[src/rtl/sonar_pkg.sv]
// Shared types and 50 MHz timing defaults for the round-robin sonar scheduler.
package sonar_pkg;

   // Scheduler phases for one ping: idle, trigger pulse, wait for echo, measure, dead time.
   typedef enum logic [2:0] {
      S_IDLE,
      S_TRIG,
      S_WAIT_ECHO,
      S_MEASURE,
      S_GUARD
   } sonar_state_t;

   // Default timing at a 50 MHz clock.
   localparam int DEF_N_SENSORS      = 4;
   localparam int DEF_COUNT_WIDTH    = 32;
   localparam int DEF_TRIG_CYCLES    = 500;      // 10 us trigger pulse
   localparam int DEF_TIMEOUT_CYCLES = 1900000;  // 38 ms echo limit
   localparam int DEF_GUARD_CYCLES   = 3000000;  // 60 ms cross-talk dead time

   // Widest sensor index the scheduler supports (16 sensors).
   localparam int MAX_ID_WIDTH = 4;

   // One completed ping as seen by the distance register block.
   typedef struct packed {
      logic [MAX_ID_WIDTH-1:0]    id;
      logic [DEF_COUNT_WIDTH-1:0] count;
      logic                       timeout;
   } sonar_result_t;

   // Sensor index width; a single sensor still gets a 1-bit index.
   function automatic int id_width(input int n);
      return (n > 1) ? $clog2(n) : 1;
   endfunction

endpackage

[src/rtl/sonar_echo_sync.sv]
// N-bit two-flop synchronizer bringing the raw echo pins into the clk domain.
module sonar_echo_sync
   import sonar_pkg::*;
#(
   parameter int WIDTH = 1
) (
   input  logic             clk,
   input  logic             reset_all,
   input  logic [WIDTH-1:0] d,
   output logic [WIDTH-1:0] q
);

   logic [WIDTH-1:0] meta;

   // Two back-to-back flops per bit; the first may go metastable, the second settles it.
   always_ff @(posedge clk or negedge reset_all) begin
      if (!reset_all) begin
         meta <= '0;
         q    <= '0;
      end else begin
         // NOTE: non-blocking so the second flop takes the first flop's pre-edge value.
         meta <= d;
         q    <= meta;
      end
   end

endmodule

[src/rtl/sonar_scheduler.sv]
// Round-robin ping scheduler: triggers one sensor at a time, times its echo,
// reports the width (or a timeout), then holds a guard interval before the next sensor.
module sonar_scheduler
   import sonar_pkg::*;
#(
   parameter int N_SENSORS      = DEF_N_SENSORS,
   parameter int COUNT_WIDTH    = DEF_COUNT_WIDTH,
   parameter int TRIG_CYCLES    = DEF_TRIG_CYCLES,
   parameter int TIMEOUT_CYCLES = DEF_TIMEOUT_CYCLES,
   parameter int GUARD_CYCLES   = DEF_GUARD_CYCLES
) (
   input  logic                             clk,
   input  logic                             reset_all,
   input  logic                             enable,
   input  logic [N_SENSORS-1:0]             echo_in,
   output logic [N_SENSORS-1:0]             trig_out,
   output logic                             busy,
   output logic                             result_valid,
   output logic [id_width(N_SENSORS)-1:0]   result_id,
   output logic [COUNT_WIDTH-1:0]           result_count,
   output logic                             result_timeout
);

   localparam int ID_W = id_width(N_SENSORS);

   localparam logic [COUNT_WIDTH-1:0] TRIG_LAST    = COUNT_WIDTH'(TRIG_CYCLES - 1);
   localparam logic [COUNT_WIDTH-1:0] TIMEOUT_LAST = COUNT_WIDTH'(TIMEOUT_CYCLES - 1);
   localparam logic [COUNT_WIDTH-1:0] TIMEOUT_CNT  = COUNT_WIDTH'(TIMEOUT_CYCLES);
   localparam logic [COUNT_WIDTH-1:0] GUARD_LAST   = COUNT_WIDTH'(GUARD_CYCLES - 1);
   localparam logic [ID_W-1:0]        IDX_LAST     = ID_W'(N_SENSORS - 1);

   sonar_state_t           state, state_d;
   logic [ID_W-1:0]        idx, idx_d, idx_next;
   logic [COUNT_WIDTH-1:0] cnt, cnt_d;
   logic [N_SENSORS-1:0]   trig_d;
   logic                   valid_d;
   logic [ID_W-1:0]        id_d;
   logic [COUNT_WIDTH-1:0] count_d;
   logic                   timeout_d;
   logic [N_SENSORS-1:0]   echo_sync;
   logic                   echo_cur;

   sonar_echo_sync #(
      .WIDTH (N_SENSORS)
   ) u_echo_sync (
      .clk       (clk),
      .reset_all (reset_all),
      .d         (echo_in),
      .q         (echo_sync)
   );

   // Only the sensor currently being pinged matters; other echoes are ignored.
   assign echo_cur = echo_sync[idx];
   assign busy     = (state != S_IDLE);
   assign idx_next = (idx == IDX_LAST) ? '0 : idx + ID_W'(1);

   // Counters never wrap: they stick at all-ones.
   function automatic logic [COUNT_WIDTH-1:0] sat_inc(input logic [COUNT_WIDTH-1:0] v);
      return (&v) ? v : v + COUNT_WIDTH'(1);
   endfunction

   function automatic logic [N_SENSORS-1:0] one_hot(input logic [ID_W-1:0] i);
      logic [N_SENSORS-1:0] v;
      v    = '0;
      v[i] = 1'b1;
      return v;
   endfunction

   // Next-state, counter, trigger and result decode for the current phase.
   always_comb begin
      // NOTE: every value driven here gets a default first, so no latch is inferred.
      state_d   = state;
      idx_d     = idx;
      cnt_d     = cnt;
      trig_d    = trig_out;
      valid_d   = 1'b0;
      id_d      = result_id;
      count_d   = result_count;
      timeout_d = result_timeout;

      unique case (state)
         S_IDLE: begin
            if (enable) begin
               state_d = S_TRIG;
               cnt_d   = '0;
               trig_d  = one_hot(idx);
            end
         end

         S_TRIG: begin
            if (cnt >= TRIG_LAST) begin
               state_d = S_WAIT_ECHO;
               cnt_d   = '0;
               trig_d  = '0;
            end else begin
               cnt_d = sat_inc(cnt);
            end
         end

         S_WAIT_ECHO: begin
            if (echo_cur) begin
               // The cycle the echo is first seen is echo cycle 1.
               state_d = S_MEASURE;
               cnt_d   = COUNT_WIDTH'(1);
            end else if (cnt >= TIMEOUT_LAST) begin
               state_d   = S_GUARD;
               cnt_d     = '0;
               valid_d   = 1'b1;
               id_d      = idx;
               count_d   = '0;
               timeout_d = 1'b1;
            end else begin
               cnt_d = sat_inc(cnt);
            end
         end

         S_MEASURE: begin
            if (!echo_cur) begin
               state_d   = S_GUARD;
               cnt_d     = '0;
               valid_d   = 1'b1;
               id_d      = idx;
               count_d   = cnt;
               timeout_d = 1'b0;
            end else if (sat_inc(cnt) >= TIMEOUT_CNT) begin
               // Echo stuck high: report the limit as the width.
               state_d   = S_GUARD;
               cnt_d     = '0;
               valid_d   = 1'b1;
               id_d      = idx;
               count_d   = TIMEOUT_CNT;
               timeout_d = 1'b1;
            end else begin
               cnt_d = sat_inc(cnt);
            end
         end

         S_GUARD: begin
            if (cnt >= GUARD_LAST) begin
               idx_d = idx_next;
               cnt_d = '0;
               if (enable) begin
                  state_d = S_TRIG;
                  trig_d  = one_hot(idx_next);
               end else begin
                  state_d = S_IDLE;
               end
            end else begin
               cnt_d = sat_inc(cnt);
            end
         end

         default: begin
            state_d = S_IDLE;
            trig_d  = '0;
         end
      endcase
   end

   // State, counter, registered trigger pins and result registers.
   always_ff @(posedge clk or negedge reset_all) begin
      if (!reset_all) begin
         state          <= S_IDLE;
         idx            <= '0;
         cnt            <= '0;
         trig_out       <= '0;
         result_valid   <= 1'b0;
         result_id      <= '0;
         result_count   <= '0;
         result_timeout <= 1'b0;
      end else begin
         state          <= state_d;
         idx            <= idx_d;
         cnt            <= cnt_d;
         trig_out       <= trig_d;
         result_valid   <= valid_d;
         result_id      <= id_d;
         result_count   <= count_d;
         result_timeout <= timeout_d;
      end
   end

endmodule

[config.mk]
export PLATFORM = ihp-sg13g2
export DESIGN_NAME = sonar_scheduler
export DESIGN_NICKNAME = d
export VERILOG_FILES = /design/src/rtl/sonar_pkg.sv /design/src/rtl/sonar_echo_sync.sv /design/src/rtl/sonar_scheduler.sv
export SDC_FILE = /design/constraint.sdc
export NUM_CORES = 1
export LEC_CHECK = 0
export BUFFER_PORTS_ARGS = -buffer_cell sg13g2_buf_2
export CAP_MARGIN = 40
export CORE_MARGIN = 25
export CORE_UTILIZATION = 55
export CTS_CLUSTER_SIZE = 8
export DETAILED_ROUTE_END_ITERATION = 8
export HOLD_SLACK_MARGIN = 0.1
export MAX_ROUTING_LAYER = Metal4
export PLACE_DENSITY_LB_ADDON = 0.2
export SLEW_MARGIN = 30
export SYNTH_ARGS = -nofsm -noshare
export SYNTH_HDL_FRONTEND = slang
export SYNTH_SLANG_ARGS = --single-unit
[constraint.sdc]
create_clock -name clk -period 3.9 [get_ports clk]
set_input_delay 0.39 -clock clk [delete_from_list [all_inputs] [get_ports clk]]
set_output_delay 0.39 -clock clk [all_outputs]
set_load 0.01 [all_outputs]
-- Word-level counts from Yosys, hierarchy flattened
Index checks and enable logic that the tools add are counted.
- word-level logic and storage cells: 97
- output and inout bits: 41
- input bits: 7
- flip-flop bits (word level): 85
- eq/ne operators: 13
- bitwise logic cells: 1
- $lt $le $gt $ge: 8
- reductions and logical operators: 13
- $add $sub $neg: 2
- multiplexer cells: 50
- operators with widths (operator ; count):
    $mux 32 ; 12
    $pmux 32 s5 ; 1
    $ge 32x21->1 const B ; 2
    $pmux 32 s2 ; 1
    $add 32x1->32 const B ; 1
    $ge 32x22->1 const B ; 1
    $ge 32x9->1 const B ; 1
    $reduce_and 32->1 ; 1
    $mux 3 ; 7
    $mux 4 ; 4
    $pmux 4 s4 ; 1
    $pmux 3 s5 ; 1
    $mux 1 ; 12
    $ne 2x2->1 const B ; 6
    $mux 2 ; 5
    $reduce_and 5->1 ; 2
    $eq 3x2->1 const B ; 2
    $lt 2x3->1 const B ; 2
    $ne 3x3->1 const B ; 2
    $reduce_bool 5->1 ; 1
    $demux 1 s2 ; 2
    $ge 2x1->1 const B ; 2
    $pmux 1 s2 ; 2
    $pmux 2 s2 ; 1
    other kinds (13) ; 15

-- Depth between registers and ports, before layout
Gate-level depths: netlist of the first run.
- depth in word-level cells: 9
- mapped depth: 10
- depth with buffers taken out: 8

-- By module
From an unflattened synthesis of the first run, not the netlist that was laid out.
- cells, all modules: 370
- area, all modules: 6197.6 um^2
- modules (own cells, without submodules) (module ; area an instance (um^2) ; instances ; cells an instance ; seq. area each (um^2)):
    sonar_scheduler ; 5805.7 ; 1 ; 362 ; 2792.4
    sonar_echo_sync ; 391.9 ; 1 ; 8 ; 391.9

-- Worst setup path after synthesis of the first run
No wires, ideal clock.
- path kind: register -> register
- from: reg cnt[2]
- to: reg result_count[10]
- library setup time: 138 ps
- buffers on the path: 3
- arrival time: 1581 ps
- stages on the path, launching flop included: 11
- data required time: 3762 ps
- slack: 2180 ps
- period minus slack after synthesis: 1720 ps
- cell sequence: dfrbpq_1 -> nand4_1 -> or4_1 -> buf_4 -> mux2_1 -> a22oi_1 -> buf_2 -> o21ai_1 -> nand3_1 -> buf_4 -> a221oi_1
- longest elaborated chain between the ends: 5
- elaborated cells on any way between the ends: 8
- those cells by class: add/sub (1); order compare (2); eq/ne (2); mux (1); reduce/logical (2)
- ends and longest elaborated chain (item ; RTL line ; source):
    start, declared ; sonar_scheduler.sv:34 ; logic [COUNT_WIDTH-1:0] cnt, cnt_d;
    start signal, assigned ; sonar_scheduler.sv:174 ; cnt <= cnt_d;
    $add 32x1->32 or $reduce_and 32->1 (tied branches) ; sonar_scheduler.sv:59 ; return (&v) ? v : v + COUNT_WIDTH'(1);
    $mux 32 ; n/a ;
    $ge 32x21->1 ; sonar_scheduler.sv:125 ; end else if (sat_inc(cnt) >= TIMEOUT_CNT) begin
    $ne 3x3->1 (no line) ; n/a ;
    $reduce_and 4->1 (no line) (*) ; n/a ;
    end signal, assigned ; sonar_scheduler.sv:178 ; result_count <= count_d;
    end, declared ; sonar_scheduler.sv:20 ; output logic [COUNT_WIDTH-1:0] result_count,
Every way passes the cells marked *; elsewhere a longest branch is shown, timed or not.
A chain may end at the register's enable or synchronous reset.

-- Final worst setup path of the first run
- from: reg cnt[0]
- to: reg result_count[10]
Same word-level chain as after synthesis.

==> impl_metrics.csv, run 1 <==
group,metric,value,unit
sta,hold_viol,0,
yosys,syn_area_per_cell,16.5,um^2
clocking,hold_buffers,0,
worst_setup_path,crit_start,"cnt[0]",
pwr,power_density,319,mW/mm^2
yosys,yosysUniqueCellTypes,34,
pwr,ir_drop,3.00,mV
sta,period_minus_slack,2.28,ns
clocking,cts_setup_buffers,0,
route,dr.pass1.iters,4,
global_routing,metal4_usage,0,%
cells_and_area,final_cell_mix,"65 x dfrbpq_1, 57 x inv_1, 37 x buf_2, 32 x nand2_1, 31 x o21ai_1",
clocking,cts_resized,0,
worst_setup_path,required,4.09,ns
route,vias,2800,
worst_setup_path,r2r-end,"result_count[10]",
run_status,violations,"fanout limit",
worst_setup_path,end_kind,"flop",
yosys,yosysTopAreaCell,"dfrbpq_1",
worst_setup_path,worstSetupPathType,"flop to flop",
worst_setup_path,r2r-start,"cnt[0]",
yosys,ys_seq_elements,65,
sta,drv_fanout,1,
min_path,hold_start,"echo_in[3]",
clocking,cts_made_buffers,17,
worst_setup_path,path_max_fanout,8,
pwr,p_total,2.18,mW
run,cap_violations,0,
yosys,synth_area,0.00601,mm^2
global_routing,grt_max_degree,17,
place,dpl-instance-area,0.00636,mm^2
global_routing,use_metal3,10.8,%
worst_setup_path,slowest_delay,0.35,ns
global_routing,overflow,0,
floorplanning,die_y,155,um
sta,tns,0,ns
place,gp_congestion,0.621,
floorplanning,ios,48,
sta,rsz0062_at_grt,"false",
floorplanning,core,0.0106,mm^2
cells_and_area,area_growth,13.6,%
clocking,cts_root_buffer,"buf_4",
route,wl_per_cell,26.5,um
clocking,clk_latency,0.34,ns
sta,finClkSkew,0.00556,ns
route,vias_per_cell,6.38,
worst_setup_path,crit_path_cell_trace,"nand4_1 > or4_1 > mux2_1 > a22oi_1 > o21ai_1 > nand3_1 > buf_1 > a221oi_1",
yosys,yosysWarnings,1,
cells_and_area,fillers,536,
cells_and_area,final_cell_area,0.00683,mm^2
route,drc,0,
clocking,clock_sinks,65,
sta,fmax,0.439,GHz
global_routing,busiest_layer,"Metal2",
worst_setup_path,cp-start-kind,"flop",
min_path,holdCritPathClass,"input port to flop",
run_status,status,"finished with violations",
cells_and_area,drive_gt1_share,13.4,%
worst_setup_path,crit_path_end,"result_count[10]",
pwr,p_leak,270,nW
worst_setup_path,worstPathArrival,2.46,ns
route,drt_wl_total,11600,um
route,ant_nets,0,
clocking,clockBufferDepth,2,
cells_and_area,antenna_cells,0,
floorplanning,fp.dieW,155,um
yosys,synthTopCellsByArea,"dfrbpq_1 53%, o21ai_1 4.7%, nand2_1 3.9%",
yosys,netlist_instances,365,
clocking,cts.clk_slew.worst_paths,0.03,ns
yosys,ys.flop_type,"dfrbpq_1",
sta,drv_slew,0,
yosys,synth_seq_area_share,52.9,%
place,hpwl,8800,um
global_routing,first_global_vias,2830,
place,port_buffers,37,
sta,relSlewSlack,85.3,%
floorplanning,start_util,56.8,%
global_routing,grt_pass1_wl,18300,um
worst_setup_path,reg2reg_slack,1.62,ns
floorplanning,fp-row-count,27,
clocking,cts_tree,"built",
global_routing,grt_usage,9.48,%
worst_setup_path,r2r_cells,8,
cells_and_area,layout.nets,433,
cells_and_area,final_common_cell,"dfrbpq_1",
clocking,h-tree-depth,4,
floorplanning,nWellTaps,0,
sta,finalSetupViolCount,0,
global_routing,use_metal2,17.2,%
sta,tightest_slew,0.368,ns
floorplanning,dieArea,0.0239,mm^2
route,drt-initial-drc-count,170,
yosys,synth_top_area_share,52.9,%
worst_setup_path,slowest_stage,"or4_1",
global_routing,antenna_found_initial,0,
sta,finalCritPeriodShare,58.3,%
sta,hold_ws,0.140,ns
==> flip-flops by register name, summed over array words and instances, names as in the netlist <==
signal,count
u_echo_sync.meta,4
state,3
trig_out,4
result_valid,1
cnt,22
result_count,22
result_timeout,1
result_id,2
u_echo_sync.q,4
idx,2
==> synth_stat cells (3+ instances only) <==
cell type and n:
or4_1 4, a22oi_1 5, and2_1 4, buf_1 22, inv_1 42, nor2_1 23, and3_1 3, o21ai_1 31
mux2_1 9, nand2_1 32, dfrbpq_1 65, buf_4 3, a21oi_1 10, nand4_1 20, a221oi_1 14, nor4_1 4
nand3_1 14, buf_2 3, xnor2_1 12, nand2b_1 7, or2_1 6, nor3_1 15
==> layout make-up <==
class                   count  area, um^2  share of cell area, %
clock inverters            15        81.6                   1.19
flip-flops and latches     65        3180                   46.6
repair buffers             61         510                   7.46
clock buffers              17         392                   5.74
multi-input cells         227        2350                   34.4
inverters                  44         243                   3.56
tie cells                  10        72.6                   1.06
==> power breakdown <==
part / switching (mW) / total (mW) / internal (mW)
sequential: 0.0510 / 1.13 / 1.08
combinational: 0.319 / 0.521 / 0.202
clock: 0.204 / 0.525 / 0.321
==> kinds of logic after synthesis <==
group	share of synthesized area [%]
AND/OR/NAND/NOR	21.4
buffers and inverters	7.87
XOR/XNOR	3.38
AO/OA/AOI/OAI	10.9
other	0.121
multiplexers	3.35
flip-flops	52.9
==> worst min path at each step <==
stage	cells after the start	slack (ns)	to
after floorplan	0	0.18	u_echo_sync.q[0]
final	1	0.14	u_echo_sync.meta[3]
after detailed placement	0	0.19	u_echo_sync.q[3]
after CTS	1	0.12	u_echo_sync.meta[3]
after global placement	0	0.18	u_echo_sync.q[2]
after global routing	1	0.10	u_echo_sync.meta[3]
==> worst max-delay path: cells and delay by family (launching register included) <==
family | cells | cell delay [ns]
compound gates | 3 | 0.53
buf+inv | 1 | 0.22
flops | 1 | 0.25
mux | 1 | 0.16
simple gates | 3 | 0.96
==> per-stage QoR <==
step           instances  worst slack [ns]  util, %
5_1_grt              439              1.45     64.6
6_report             439              1.62     64.6
3_3_place_gp         407              1.78     60.1
2_1_floorplan        374              2.18        -
4_1_cts              439              1.65     64.6
3_5_place_dp         407              1.67     60.1
==> routing by layer <==
metal	share of wire [%]	vias to the layer above	wire [um]
Metal5	0	-	0
Metal4	1.9	0	219
Metal3	44	65	5170
Metal2	54	1307	6240
Metal1	-	1428	-
No activity file was read; power rests on OpenSTA's default activity.
==> run 2: changes to the inputs <==
--- a/config.mk
+++ b/config.mk
@@ -5,6 +5,7 @@
 export SDC_FILE = /design/constraint.sdc
 export NUM_CORES = 1
 export LEC_CHECK = 0
+export ABC_AREA = 1
 export BUFFER_PORTS_ARGS = -buffer_cell sg13g2_buf_2
 export CAP_MARGIN = 40
 export CORE_MARGIN = 25
==> constraint.sdc (replaced) <==
create_clock -name clk -period 2.35 [get_ports clk]
set_input_delay 0.235 -clock clk [delete_from_list [all_inputs] [get_ports clk]]
set_output_delay 0.235 -clock clk [all_outputs]
set_load 0.01 [all_outputs]
==> run 2 against run 1 <==
- the flow still finishes with violations (fanout limit)
- final area is 0.98% lower
- largest cell class unchanged
- cell count is 6.8% higher
- register-to-register slack worse by 1.4 ns
- combinational power is 94% lower
- critical path type unchanged
- core utilization is 2.8 points higher
- critical endpoint is now cnt[13]
- largest power group unchanged
- clock skew is 0.0021 ns lower
- fmax is 9.1% higher
==> impl_metrics.csv, run 2 <==
group,metric,value,unit
yosys,yosysWarnings,1,
place,hpwl,8370,um
cells_and_area,reg_top3,"cnt x22, result_count x22",
worst_setup_path,worstPathArrival,2.28,ns
cells_and_area,layout.nets,463,
yosys,yosysMostFrequentCell,"nand2_1",
yosys,synth_top_area_share,54.7,%
worst_setup_path,path_max_fanout,7,
yosys,ys.flop_type,"dfrbpq_1",
route,metal2_length,5910,um
global_routing,antenna_found_initial,0,
sta,tightest_slew,0.310,ns
clocking,cts_tree,"built",
yosys,netlist_instances,382,
clocking,h-tree-depth,4,
place,gp_congestion,0.613,
global_routing,grt_pass1_wl,17200,um
route,ant_nets,0,
global_routing,grt_max_degree,17,
yosys,ys_seq_elements,65,
sta,relSlewSlack,87.6,%
worst_setup_path,critical_path_buf_inv_count,1,
floorplanning,nWellTaps,0,
sta,drv_slew,0,
route,wl_per_cell,23.4,um
floorplanning,fp-row-count,26,
cells_and_area,multi_input_area,0.00223,mm^2
pwr,p_total,2.37,mW
cells_and_area,fillers,510,
yosys,synthTopCellsByArea,"dfrbpq_1 55%, nand2_1 11%, o21ai_1 8.4%",
run_status,status,"finished with violations",
pwr,p_leak,241,nW
global_routing,overflow,0,
floorplanning,die_y,153,um
sta,fmax,0.479,GHz
yosys,syn_area_per_cell,15.2,um^2
cells_and_area,final_common_cell,"nand2_1",
floorplanning,core,0.0100,mm^2
sta,drv_fanout,1,
worst_setup_path,worstSetupPathType,"flop to flop",
clocking,cts.clk_slew.worst_paths,0.03,ns
sta,finalSetupViolCount,0,
clocking,clk_latency,0.33,ns
run_status,violations,"fanout limit",
route,dr.pass1.iters,4,
route,drt-initial-drc-count,179,
cells_and_area,final-seq-area,0.00318,mm^2
clocking,cts_root_buffer,"buf_4",
route,vias,2737,
sta,finalCritPeriodShare,88.7,%
route,wl_metal4,272,um
clocking,cts_resized,0,
route,vias_per_cell,5.84,
route,wl_metal3,4800,um
clocking,cts_setup_buffers,0,
clocking,clockBufferDepth,2,
sta,hold_viol,0,
worst_setup_path,end_kind,"flop",
worst_setup_path,slowest_stage,"nand3_1",
cells_and_area,drive_gt1_share,14.1,%
floorplanning,dieArea,0.0234,mm^2
worst_setup_path,crit_top_cell,"nand2_1",
run,cap_violations,0,
cells_and_area,antenna_cells,0,
cells_and_area,final_cell_mix,"89 x nand2_1, 65 x dfrbpq_1, 58 x inv_1, 54 x o21ai_1, 38 x buf_2",
min_path,holdCritPathClass,"input port to async pin",
clocking,clock_sinks,65,
pwr,ir_drop,2.97,mV
yosys,yosysUniqueCellTypes,27,
worst_setup_path,cp-start-kind,"flop",
sta,tns,0,ns
worst_setup_path,crit_path_cell_trace,"nand2_2 > nor2_2 > nand3_1 > nor3_2 > nand3_1 > xnor2_1 > nand2_1 > nand2_1 > nand2_1 > nand3_1 > nand2_2 > buf_1 > nand2_1 > o21ai_1",
worst_setup_path,slowest_delay,0.23,ns
sta,period_minus_slack,2.09,ns
yosys,synth_area,0.00582,mm^2
cells_and_area,area_growth,16.3,%
yosys,synth_top_cells_by_count,"89 x nand2_1, 65 x dfrbpq_1, 54 x o21ai_1",
floorplanning,start_util,57.9,%
yosys,synth_seq_area_share,54.7,%
worst_setup_path,required,2.54,ns
place,place_ws,0.332,ns
route,drc,0,
global_routing,grt_usage,8.99,%
global_routing,first_global_vias,2698,
floorplanning,ios,48,
route,drt_wl_total,11000,um
worst_setup_path,critPathTopFamily,"simple AND/OR/NAND/NOR gates",
pwr,power_density,351,mW/mm^2
sta,rsz0062_at_grt,"false",
sta,layout_setup_ws,0.264,ns
sta,finClkSkew,0.00347,ns
yosys,yosysTopAreaCell,"dfrbpq_1",
clocking,cts_made_buffers,17,
clocking,hold_buffers,4,
place,port_buffers,37,
floorplanning,fp.dieW,153,um
run 2: changes by cell type after synthesis, sizes merged, moves of 9 or more:
cell	change
nand2	+63
o21ai	+23
a221oi	-14
nand4	-14
buf	-11
a21oi	+9
mux2	-9
run 2: power by group:
group	switching (mW)	internal (mW)
registers	0.000832	1.49
clock network	0.323	0.531
logic	0.0225	0.00992
run 2: worst register-to-register path, stage by stage, from the launching register on:
cell and delay (ns):
dfrbpq_1 0.21, nand2_2 0.07, nor2_2 0.15, nand3_1 0.22
nor3_2 0.19, nand3_1 0.14, xnor2_1 0.14, nand2_1 0.06
nand2_1 0.05, nand2_1 0.05, nand3_1 0.23, nand2_2 0.13
buf_1 0.18, nand2_1 0.09, o21ai_1 0.05
run 2: worst paths after layout:
| check | slack, ns | start | cells after the start | to |
|---|---|---|---|---|
| max in group asynchronous | 1.57 | reset_all | 4 | u_echo_sync.q[2] |
| min reg2reg | 0.19 | u_echo_sync.meta[0] | 0 | u_echo_sync.q[0] |
| min | 0.14 | reset_all | 1 | result_count[16] |
| max | 0.26 | cnt[0] | 14 | cnt[13] |
| max reg2reg | 0.26 | cnt[0] | 14 | cnt[13] |
| min in group clk | 0.19 | u_echo_sync.meta[0] | 0 | u_echo_sync.q[0] |
run 2: per-layer routing:
layer   track usage [%]  part of all wire [%]
Metal2             16.3                    54
Metal3             10.1                    44
Metal4            0.212                   2.5
Metal5                -                     0
run 2: cells by family (layout without fill, tap and decap cells):
kind of cell | Yosys count | count (layout) | share of synthesized area [%]
buf+inv | 61 | 139 | 6.80
other cells | 1 | 10 | 0.125
compound gates | 80 | 80 | 12.8
flops | 65 | 65 | 54.7
simple gates | 164 | 164 | 22.9
xor+xnor | 11 | 11 | 2.74
run 2: area by class of cell:
cell class	count	area share (%)
repair buffers	64	8.42
flip-flops and latches	65	47.1
clock buffers	17	5.79
multi-input cells	255	33.0
clock inverters	15	1.21
tie cells	10	1.07
inverters	43	3.46
run 2: per-stage QoR:
stage               util [%]  cell area, um^2  std cells  hold slack [ns]
floorplan                  -             5880        391            0.184
global placement        62.0             6230        433            0.185
detailed placement      62.0             6230        433            0.185
CTS                     67.3             6770        469            0.139
global route            67.3             6770        469            0.123
finish                  67.3             6770        469            0.144
==> run 3: changes to the inputs <==
--- a/config.mk
+++ b/config.mk
@@ -9,9 +9,10 @@
 export BUFFER_PORTS_ARGS = -buffer_cell sg13g2_buf_2
 export CAP_MARGIN = 40
 export CORE_MARGIN = 25
-export CORE_UTILIZATION = 55
+export CORE_UTILIZATION = 35
 export CTS_CLUSTER_SIZE = 8
 export DETAILED_ROUTE_END_ITERATION = 8
+export GPL_ROUTABILITY_DRIVEN = 1
 export HOLD_SLACK_MARGIN = 0.1
 export MAX_ROUTING_LAYER = Metal4
 export PLACE_DENSITY_LB_ADDON = 0.2
==> run 3 against run 2 <==
- the run still ends with fanout limit unresolved
- first-iteration DRC count down 21%
- worst hold slack worse by 0.013 ns
- final area is 0.21% higher
- cell count rose by 0.21%
- non-clock buffer count up 1
- clock power grew 1%
- die area up 37%
- worst setup slack improved by 0.043 ns
- core utilization is 25 points lower
- sequential share of layout area down 0.10 points
- combinational power shrank 2%
- sequential power hardly changed
- largest power group unchanged
- highest routed layer unchanged
==> impl_metrics.csv, run 3 (synthesis results as in run 2) <==
group,metric,value,unit
run_status,status,"finished with violations",
run_status,violations,"fanout limit",
min_path,holdCritPathClass,"input port to async pin",
worst_setup_path,crit_path_cell_trace,"nand3_1 > nor2_2 > nand3_1 > nor3_2 > nand3_1 > xnor2_1 > nand2_1 > nand2_1 > nand2_1 > nand3_1 > nand2_2 > buf_1 > nand2b_1 > o21ai_1",
place,dp_cells,434,
place,gp_congestion,0.609,
cells_and_area,final_common_cell,"nand2_1",
cells_and_area,final_cells,470,
pwr,power_density,352,mW/mm^2
route,wl_per_cell,23.8,um
route,drt-initial-drc-count,141,
floorplanning,ios,48,
floorplanning,dieArea,0.0320,mm^2
pwr,ir_drop,5.07,mV
sta,finalSetupViolCount,0,
route,drc,0,
worst_setup_path,crit_top_cell,"nand3_1",
floorplanning,start_util,36.4,%
floorplanning,fp.dieW,179,um
global_routing,grt_max_degree,17,
worst_setup_path,path_max_fanout,7,
sta,finalCritPeriodShare,86.9,%
cells_and_area,final_core_util,42.4,%
worst_setup_path,critical_path_buf_inv_count,1,
floorplanning,die_y,179,um
run,cap_violations,0,
sta,rsz0062_at_grt,"false",
clocking,h-tree-depth,4,
sta,drv_fanout,1,
worst_setup_path,worstPathArrival,2.25,ns
route,dr.pass1.iters,4,
clocking,cts.clk_slew.worst_paths,0.03,ns
global_routing,grt_usage,6.98,%
cells_and_area,multi_input_area,0.00223,mm^2
place,hpwl,8790,um
place,dpl-instance-area,0.00624,mm^2
sta,tightest_slew,0.265,ns
cells_and_area,area_growth,16.5,%
sta,hold_viol,0,
global_routing,first_global_vias,2877,
place,port_buffers,37,
cells_and_area,antenna_cells,0,
cells_and_area,final-seq-area,0.00318,mm^2
pwr,p_total,2.39,mW
clocking,cts_made_buffers,17,
sta,relSlewSlack,89.4,%
sta,fmax,0.490,GHz
route,vias,2713,
sta,drv_slew,0,
cells_and_area,reg_top3,"cnt x22, result_count x22",
sta,tns,0,ns
clocking,cts_tree,"built",
worst_setup_path,worstSetupPathType,"flop to flop",
cells_and_area,final_cell_area,0.00678,mm^2
route,ant_nets,0,
floorplanning,fp-row-count,33,
floorplanning,nWellTaps,0,
floorplanning,core,0.0160,mm^2
worst_setup_path,cp-start-kind,"flop",
cells_and_area,layout.nets,464,
global_routing,overflow,0,
worst_setup_path,slowest_delay,0.23,ns
route,drt_wl_total,11200,um
global_routing,grt_pass1_wl,17700,um
cells_and_area,final_cell_mix,"89 x nand2_1, 65 x dfrbpq_1, 58 x inv_1, 54 x o21ai_1, 38 x buf_2",
route,vias_per_cell,5.77,
cells_and_area,fillers,1004,
worst_setup_path,slowest_stage,"dfrbpq_1",
clocking,clock_sinks,65,
clocking,clockBufferDepth,2,
sta,finClkSkew,0.00539,ns
global_routing,antenna_found_initial,0,
cells_and_area,drive_gt1_share,14.3,%
worst_setup_path,end_kind,"flop",
pwr,p_leak,602,nW
sta,period_minus_slack,2.04,ns
worst_setup_path,critPathTopFamily,"simple AND/OR/NAND/NOR gates",
worst_setup_path,required,2.55,ns
clocking,cts_root_buffer,"buf_4",
clocking,clk_latency,0.34,ns
## run 3: metrics by stage
stage	setup slack [ns]	hold slack [ns]
4_1_cts	0.313	0.122
3_3_place_gp	0.335	0.185
3_5_place_dp	0.333	0.185
6_report	0.308	0.132
5_1_grt	0.0549	0.110
2_1_floorplan	0.730	0.184
## run 3: area by class of cell
class                      count  share of cell area [%]
clock buffer                  17                    5.78
timing repair buffer          65                    8.62
clock inverter                15                    1.20
sequential                    65                    47.0
inverter                      43                    3.45
tie                           10                    1.07
multi-input combinational    255                    32.9
## run 3: path summary, 6_finish.rpt
path,start,end,slack [ns],depth (start not counted)
setup / recovery,cnt[8],cnt[12],0.31,14
hold / removal,reset_all,state[2],0.13,1
setup reg to reg,cnt[8],cnt[12],0.31,14
hold reg to reg,u_echo_sync.meta[3],u_echo_sync.q[3],0.19,0
max in group asynchronous,reset_all,result_count[11],1.60,4
min in group clk,u_echo_sync.meta[3],u_echo_sync.q[3],0.19,0
## run 3: routing by layer
metal   wire length (um)  track usage, %  vias to the layer above
Metal1                 -               -                     1435
Metal2              5420            11.6                     1239
Metal3              5510            8.78                       39
Metal4               246               0                        0
Metal5                 0               -                        -
## run 3: worst reg2reg max path: stages (launching register included)
cell      delay [ns]
dfrbpq_1        0.23
nand3_1         0.11
nor2_2          0.11
nand3_1         0.20
nor3_2          0.18
nand3_1         0.12
xnor2_1         0.13
nand2_1         0.05
nand2_1         0.05
nand2_1         0.05
nand3_1         0.23
nand2_2         0.14
buf_1           0.18
nand2b_1        0.09
o21ai_1         0.05
## run 3: what timing repair did
item / in CTS / in global routing
hold buffers: 4 / 0
endpoints found under the hold margin: 4 / 0
resized for setup: 0 / 0
setup buffers: 0 / 0
## run 3: where the power goes
part	internal [mW]	total (mW)	switching (mW)
logic	0.0102	0.0318	0.0216
clock network	0.532	0.866	0.334
registers	1.49	1.49	0.000967
total	2.03	2.39	0.356
